### src/rtl/arty_dma_arbiter.sv
// Round-robin arbiter that shares one bsg_cache DMA channel (pkt / read data / write data)
// among num_req_p requesters. Optional watchdog enabled by defining ARTY_DMA_ARB_TIMEOUT_EN.
module arty_dma_arbiter #(
    parameter int unsigned num_req_p             = 2,
    parameter int unsigned addr_width_p          = 28,
    parameter int unsigned data_width_p          = 64,
    parameter int unsigned block_size_in_words_p = 8,
    parameter int unsigned timeout_cycles_p      = 4096
) (
    input  logic                                     clk_i,
    input  logic                                     reset_n_i,
    input  logic [num_req_p*(addr_width_p+1)-1:0]    req_dma_pkt_i,
    input  logic [num_req_p-1:0]                     req_dma_pkt_v_i,
    output logic [num_req_p-1:0]                     req_dma_pkt_yumi_o,
    output logic [data_width_p-1:0]                  req_dma_data_o,
    output logic [num_req_p-1:0]                     req_dma_data_v_o,
    input  logic [num_req_p-1:0]                     req_dma_data_ready_and_i,
    input  logic [num_req_p*data_width_p-1:0]        req_dma_data_i,
    input  logic [num_req_p-1:0]                     req_dma_data_v_i,
    output logic [num_req_p-1:0]                     req_dma_data_yumi_o,
    output logic [addr_width_p:0]                    dma_pkt_o,
    output logic                                     dma_pkt_v_o,
    input  logic                                     dma_pkt_yumi_i,
    input  logic [data_width_p-1:0]                  dma_data_i,
    input  logic                                     dma_data_v_i,
    output logic                                     dma_data_ready_and_o,
    output logic [data_width_p-1:0]                  dma_data_o,
    output logic                                     dma_data_v_o,
    input  logic                                     dma_data_yumi_i,
    output logic [$clog2(num_req_p)-1:0]             grant_id_o,
    output logic                                     busy_o,
    output logic                                     error_o
);
    localparam int unsigned PKT_W = addr_width_p + 1;
    localparam int unsigned ID_W  = $clog2(num_req_p);
    localparam int unsigned CNT_W = $clog2(block_size_in_words_p) + 1;
    localparam int unsigned TO_W  = $clog2(timeout_cycles_p + 1);
    localparam logic [CNT_W-1:0] LAST_BEAT = CNT_W'(block_size_in_words_p - 1);
    localparam logic [ID_W-1:0]  LAST_ID   = ID_W'(num_req_p - 1);

    typedef enum logic [1:0] {IDLE, PKT, RDATA, WDATA} state_e;

    state_e            state_q, state_d;
    logic [ID_W-1:0]   grant_q, grant_d, rr_q, rr_d, win_id, next_rr;
    logic [CNT_W-1:0]  beat_q, beat_d;
    logic              win_found, pkt_hs, rd_hs, wr_hs, last_beat;
    logic [PKT_W-1:0]  sel_pkt;

    function automatic logic [ID_W-1:0] rr_idx(input logic [ID_W-1:0] base, input int unsigned ofs);
        return ID_W'((32'(base) + ofs) % num_req_p);
    endfunction

    // First pending requester at or above the rr pointer, with wrap.
    always_comb begin
        win_found = 1'b0;
        win_id    = rr_q;
        for (int unsigned i = 0; i < num_req_p; i++) begin
            if (!win_found && req_dma_pkt_v_i[rr_idx(rr_q, i)]) begin
                win_found = 1'b1;
                win_id    = rr_idx(rr_q, i);
            end
        end
    end

    assign sel_pkt   = req_dma_pkt_i[32'(grant_q)*PKT_W +: PKT_W];
    assign pkt_hs    = (state_q == PKT) && dma_pkt_yumi_i;
    assign rd_hs     = (state_q == RDATA) && dma_data_v_i && req_dma_data_ready_and_i[grant_q];
    assign wr_hs     = (state_q == WDATA) && dma_data_yumi_i;
    assign last_beat = (beat_q == LAST_BEAT);
    assign next_rr   = (grant_q == LAST_ID) ? '0 : grant_q + ID_W'(1);

`ifdef ARTY_DMA_ARB_TIMEOUT_EN
    localparam logic [TO_W-1:0] TO_LAST = TO_W'(timeout_cycles_p - 1);
    logic [TO_W-1:0] to_q, to_d;
    logic            err_q, err_d;
`endif

    always_comb begin
        state_d              = state_q;
        grant_d              = grant_q;
        rr_d                 = rr_q;
        beat_d               = beat_q;
        req_dma_pkt_yumi_o   = '0;
        req_dma_data_v_o     = '0;
        req_dma_data_yumi_o  = '0;
        dma_pkt_v_o          = 1'b0;
        dma_data_ready_and_o = 1'b0;
        dma_data_v_o         = 1'b0;
        dma_pkt_o            = sel_pkt;
        dma_data_o           = req_dma_data_i[32'(grant_q)*data_width_p +: data_width_p];
        req_dma_data_o       = dma_data_i;
`ifdef ARTY_DMA_ARB_TIMEOUT_EN
        to_d                 = to_q;
        err_d                = err_q;
`endif
        case (state_q)
            IDLE: begin
                if (win_found) begin
                    grant_d = win_id;
                    state_d = PKT;
                end
            end
            PKT: begin
                dma_pkt_v_o                 = req_dma_pkt_v_i[grant_q];
                req_dma_pkt_yumi_o[grant_q] = dma_pkt_yumi_i;
                if (pkt_hs) begin
                    beat_d  = '0;
                    state_d = sel_pkt[PKT_W-1] ? WDATA : RDATA;
                end
            end
            RDATA: begin
                dma_data_ready_and_o      = req_dma_data_ready_and_i[grant_q];
                req_dma_data_v_o[grant_q] = dma_data_v_i;
                if (rd_hs) begin
                    beat_d = beat_q + CNT_W'(1);
                    if (last_beat) begin
                        state_d = IDLE;
                        rr_d    = next_rr;
                    end
                end
            end
            WDATA: begin
                dma_data_v_o                 = req_dma_data_v_i[grant_q];
                req_dma_data_yumi_o[grant_q] = dma_data_yumi_i;
                if (wr_hs) begin
                    beat_d = beat_q + CNT_W'(1);
                    if (last_beat) begin
                        state_d = IDLE;
                        rr_d    = next_rr;
                    end
                end
            end
            default: state_d = IDLE;
        endcase
`ifdef ARTY_DMA_ARB_TIMEOUT_EN
        // Watchdog: counts consecutive cycles without a handshake while a grant is held.
        if (state_q == IDLE || pkt_hs || rd_hs || wr_hs) begin
            to_d = '0;
        end else if (to_q == TO_LAST) begin
            to_d    = '0;
            err_d   = 1'b1;
            state_d = IDLE;
            rr_d    = next_rr;
        end else begin
            to_d = to_q + TO_W'(1);
        end
`endif
    end

    always_ff @(posedge clk_i or negedge reset_n_i) begin
        if (!reset_n_i) begin
            state_q <= IDLE;
            grant_q <= '0;
            rr_q    <= '0;
            beat_q  <= '0;
        end else begin
            state_q <= state_d;
            grant_q <= grant_d;
            rr_q    <= rr_d;
            beat_q  <= beat_d;
        end
    end

`ifdef ARTY_DMA_ARB_TIMEOUT_EN
    always_ff @(posedge clk_i or negedge reset_n_i) begin
        if (!reset_n_i) begin
            to_q  <= '0;
            err_q <= 1'b0;
        end else begin
            to_q  <= to_d;
            err_q <= err_d;
        end
    end

    assign error_o = err_q;
`else
    logic [TO_W-1:0] unused_timeout;
    assign unused_timeout = TO_W'(timeout_cycles_p);
    assign error_o        = 1'b0;
`endif

    assign grant_id_o = grant_q;
    assign busy_o     = (state_q != IDLE);

`ifndef SYNTHESIS
    // A granted requester must keep its packet valid until the downstream consumes it.
    hold_pkt_v: assert property (@(posedge clk_i) disable iff (!reset_n_i)
        (state_q == PKT) |-> req_dma_pkt_v_i[grant_q])
        else $error("requester %0d dropped pkt_v before yumi", grant_q);
`endif

endmodule
### config.mk
export PLATFORM = asap7
export DESIGN_NAME = arty_dma_arbiter
export DESIGN_NICKNAME = d
export VERILOG_FILES = /design/src/rtl/arty_dma_arbiter.sv
export SDC_FILE = /design/constraint.sdc
export NUM_CORES = 1
export LEC_CHECK = 0
export BUFFER_PORTS_ARGS = -buffer_cell BUFx2_ASAP7_75t_R
export CAP_MARGIN = 20
export CORE_AREA = 1 1 13.8 14
export CORNER = TC
export CTS_BUF_LIST = BUFx4_ASAP7_75t_R BUFx8_ASAP7_75t_R
export DETAILED_ROUTE_END_ITERATION = 7
export DIE_AREA = 0 0 14.8 15
export PLACE_DENSITY_LB_ADDON = 0.15
export SYNTH_ARGS = -nofsm -noshare
export SYNTH_HDL_FRONTEND = slang
export SYNTH_SLANG_ARGS = --single-unit
### constraint.sdc
# times in ps, capacitances in fF
create_clock -name clk_i -period 320 [get_ports clk_i]
set_input_delay 48 -clock clk_i [delete_from_list [all_inputs] [get_ports clk_i]]
set_output_delay 48 -clock clk_i [all_outputs]
set_load 2 [all_outputs]
### Yosys cells after proc, flatten, opt, wreduce, memory -nomap -nowiden

Index checks and enable logic that the tools add are counted.

| word-level totals | value |
|---|---|
| bits in registers | 8 |
| output and inout bits | 169 |

| operators by class | value |
|---|---|
| add/subtract/negate cells | 3 |
| multipliers | 1 |
| order comparisons | 4 |
| eq/ne operators | 8 |
| shift-type cells | 2 |
| mux-type cells | 37 |
| bitwise operators | 3 |
| reductions and logical operators | 15 |

Operator list:

| kind | count |
|---|---|
| $shiftx 128x8->64 | 1 |
| $shiftx 58x7->29 | 1 |
| $mux 1 | 22 |
| $mux 2 | 8 |
| $mux 4 | 3 |
| $pmux 4 s3 | 1 |
| $ne 2x2->1 const B | 4 |
| $pmux 2 s4 | 1 |
| $reduce_and 4->1 | 2 |
| $and 2x2->2 | 3 |
| $logic_and 1x1->1 | 6 |
| $lt 1x2->1 const B | 3 |
| $mul 1x5->6 const B | 1 |
| $add 4x1->4 const B | 1 |
| $eq 2x2->1 const B | 2 |
| $eq 4x3->1 const B | 1 |
| $reduce_bool 2->1 | 2 |
| $reduce_and 3->1 | 1 |
| $reduce_bool 3->1 | 1 |
| $add 1x1->1 const B | 2 |
| $eq 2x1->1 const B | 1 |
| $logic_not 2->1 | 1 |
| $pmux 1 s2 | 1 |
| $reduce_and 2->1 | 1 |
| other kinds (3) | 3 |

### Logic depth before layout (Yosys ltp)

| logic depth | value |
|---|---|
| depth in word-level cells | 8 |
| depth in mapped cells | 6 |
| depth with buffers taken out | 5 |

### Least setup slack after synthesis

No wires, ideal clock.

| timing | value |
|---|---|
| path kind | register to output |
| start point | register grant_q (netlist: grant_id_o) |
| end point | output dma_data_o[58] |
| arrival | 203.5 ps |
| required time | 272.0 ps |
| slack | 68.5 ps |
| cell stages (with the launch flop) | 6 |
| path buffers | 3 |
| path through | DFFASRHQNx1 -> BUFx6f -> BUFx2 -> BUFx2 -> AND2x2 -> AO21x1 |

| on the way | value |
|---|---|
| cells in the longest elaborated chain, start to end | 1 |

Ends and longest elaborated chain:

| what | line | text |
|---|---|---|
| start, declared | 44 | `logic [ID_W-1:0] grant_q, grant_d, rr_q, rr_d, win_id, next_rr;` |
| start signal, assigned | 158 | `grant_q <= grant_d;` |
| $shiftx 128x8->64 | 90 | `dma_data_o = req_dma_data_i[32'(grant_q)*data_width_p +: data_width_p];` |
| end, declared | 27 | `output logic [data_width_p-1:0] dma_data_o,` |

Every way passes these cells.

### Worst setup path in the final report

| timing | value |
|---|---|
| start point | register grant_q (netlist: grant_id_o) |
| end point | output dma_data_o[22] |

Same word-level chain as after synthesis.

==> metrics <==
status=complete, but fails checks; failing checks=negative setup slack; crit start category=flop; #FFs+latches synth=8; largest net degree at the start of global routing=64; commonest non-fill, non-tap cell in the layout=BUFx2; clock skew=1.06 ps; Die H=around 15 um; FF-to-FF Start=grant_id_o; Remaining Overflow, GRT=0; RSZ-0062 raised after global routing=false; GRT Resource Usage Total=7.11%; post-synth cell types=23; CTS tree=built; synthesis-to-finish area growth=63.1%; reg2reg end=state_q[0]; Leakage=44.1 nW; pre-CTS setup slack=50.6 ps; DP HPWL=1.25 mm; cell accounting for the most synthesized area=AO21x1; IO buf count=300; most frequent cells in the layout=301 x BUFx2, 103 x AO21x1, 98 x AND2x2; Starting Density=between 10% and 20%; post-route cell area=approximately 51 um^2; I/O Pins=430; crit path time final=324 ps; actual slew at the worst max-slew pin=approximately 130 ps; synthesized cell area=between 30 and 40 um^2; smallest setup slack after layout=-3.52 ps; Peak VDD IR=2.93 mV; Vias=3919; nets=roughly 840; total power=0.850 mW; WP data required=between 200 and 300 ps; sequential fraction of the synthesis area=9.73%; Worst setup EP type=primary output; vias per inst=between 5 and 6; final setup violation count=21; Worst slew margin=between 60% and 70%; clock slew at reported path FFs=approximately 12 ps; Reg2Reg Setup Slack=about 60 ps; Slew Viols, Final=0; crit-path max FO=63; max cap viols=0; worst hold margin=15.8 ps; first-pass GRT wire length=~2 mm; clock latency on the worst-skew pair=around 46 ps; Pre-antenna DRT Iters=2; CTS Buf Count=3; Pwr Density=approximately 17000 mW/mm^2; Syn Area/Cell=approximately 0.091 um^2; Synth top area share=28.9%; root buffer cell=BUFx4; final wirelength=roughly 1.4 mm; Die ar.=about 220 um^2; Post-synth ARST share=100%; HP Class=primary input to async pin; Util after Layout=31.4%; Setup CP Type=flop to primary output; Fmax=approximately 3100 MHz; Max Buffers Root-to-Sink=2; final hold violations=0; post-route DRC violation count=0; fin crit share=101%; vias in the first global route=around 3800; DR iter-0 viols=between 60 and 70; Yosys warnings=1; CTS Sinks=8; Area contributors post-synth=AO21x1 29%, AND2x2 28%, BUFx2 20%; Final Wtd Congestion=between 0.5 and 0.6; Synth Flop Type=DFFASRHQNx1; final antenna-violating net count=0; area of the core=about 160 um^2; row count=47; CP Data Arrival Time=276 ps; share of post-route cells with drive strength above 1=between 70% and 80%; placed inst area=around 50 um^2; wire per inst=approximately 2.1 um; Synth Instances=about 340; ant diodes=0; CTS H-tree lvls=1; Die W=around 15 um; Register-to-Register Path Depth=6
kinds of logic (layout without fill, tap and decap cells):
kind of cell           after synthesis  in the layout  synth area share (%)
AOI/OAI and AO/OA                  113            113                  32.7
and+or+nand+nor                    121            121                  34.7
buffers and inverters               98            322                  22.6
other                                2              9                 0.281
DFF                                  8              8                  9.73
critical path, stage by stage, from the launching register on:
cell and delay (ps):
DFFASRHQNx1 63, BUFx3 27, INVx3 11, BUFx10 27, AO21x1 42, BUFx2 23
what timing repair did:
action                                 in CTS  in global routing
resized for setup                           0                  3
setup buffers                               0                  1
endpoints found under the hold margin       4                  0
setup endpoints to repair                   0                 41
hold buffers                                1                  0
where the power goes:
part / internal [mW] / switching [mW]
Sequential: 0.0472 / 0.0137
Combinational: 0.404 / 0.359
Clock: 0.0167 / 0.00941
stage by stage:
step	cells	TNS (ps)
after detailed placement	662	0
after floorplan	349	0
final	667	-40.0
after CTS	666	0
after global placement	662	0
after global routing	667	0
routing by layer:
metal / share of wire, % / vias to the layer above / wire, um / track usage, %
M7: 0 / - / 0 / 0
M6: 2.3 / 4 / 33 / 1.75
M5: 14 / 50 / 201 / 5.29
M4: 21 / 240 / 299 / 5.69
M3: 34 / 373 / 485 / 11.3
M2: 28 / 1733 / 402 / 12.5
M1: - / 1519 / - / -
flip-flops by register name, indices dropped and copies added (netlist names):
| signal | flops |
|---|---|
| beat_q | 4 |
| state_q | 2 |
| grant_id_o | 1 |
| rr_q | 1 |
synthesized netlist by cell type (all sizes together), types with 2 or more instances:
cell / count
INV: 10
BUF: 88
AO221: 2
AND4: 5
AOI21: 2
AO21: 105
OA21: 2
AND3: 7
OR4: 2
NOR2: 4
OR2: 2
AND2: 100
DFFASRHQN: 8
final cells by class:
| class | count | area (um^2) |
|---|---|---|
| sequential | 8 | 3.03 |
| tap | 94 | 2.74 |
| fill | 847 | 111 |
| clock buffer | 3 | 0.306 |
| inverter | 10 | 0.510 |
| tie | 9 | 0.394 |
| multi-input combinational | 234 | 21.0 |
| timing repair buffer | 309 | 22.8 |
worst max path at each step:
stage,from,endpoint,slack [ps],depth (start not counted)
after floorplan,grant_id_o,dma_data_o[58],68,5
after global placement,grant_id_o,dma_pkt_v_o,51,5
after detailed placement,grant_id_o,dma_pkt_v_o,51,5
after CTS,grant_id_o,dma_pkt_v_o,0.3,5
after global routing,grant_id_o,dma_pkt_v_o,0.8,6
final,grant_id_o,dma_data_o[22],-4,5
No activity file was read; power rests on OpenSTA's default activity.
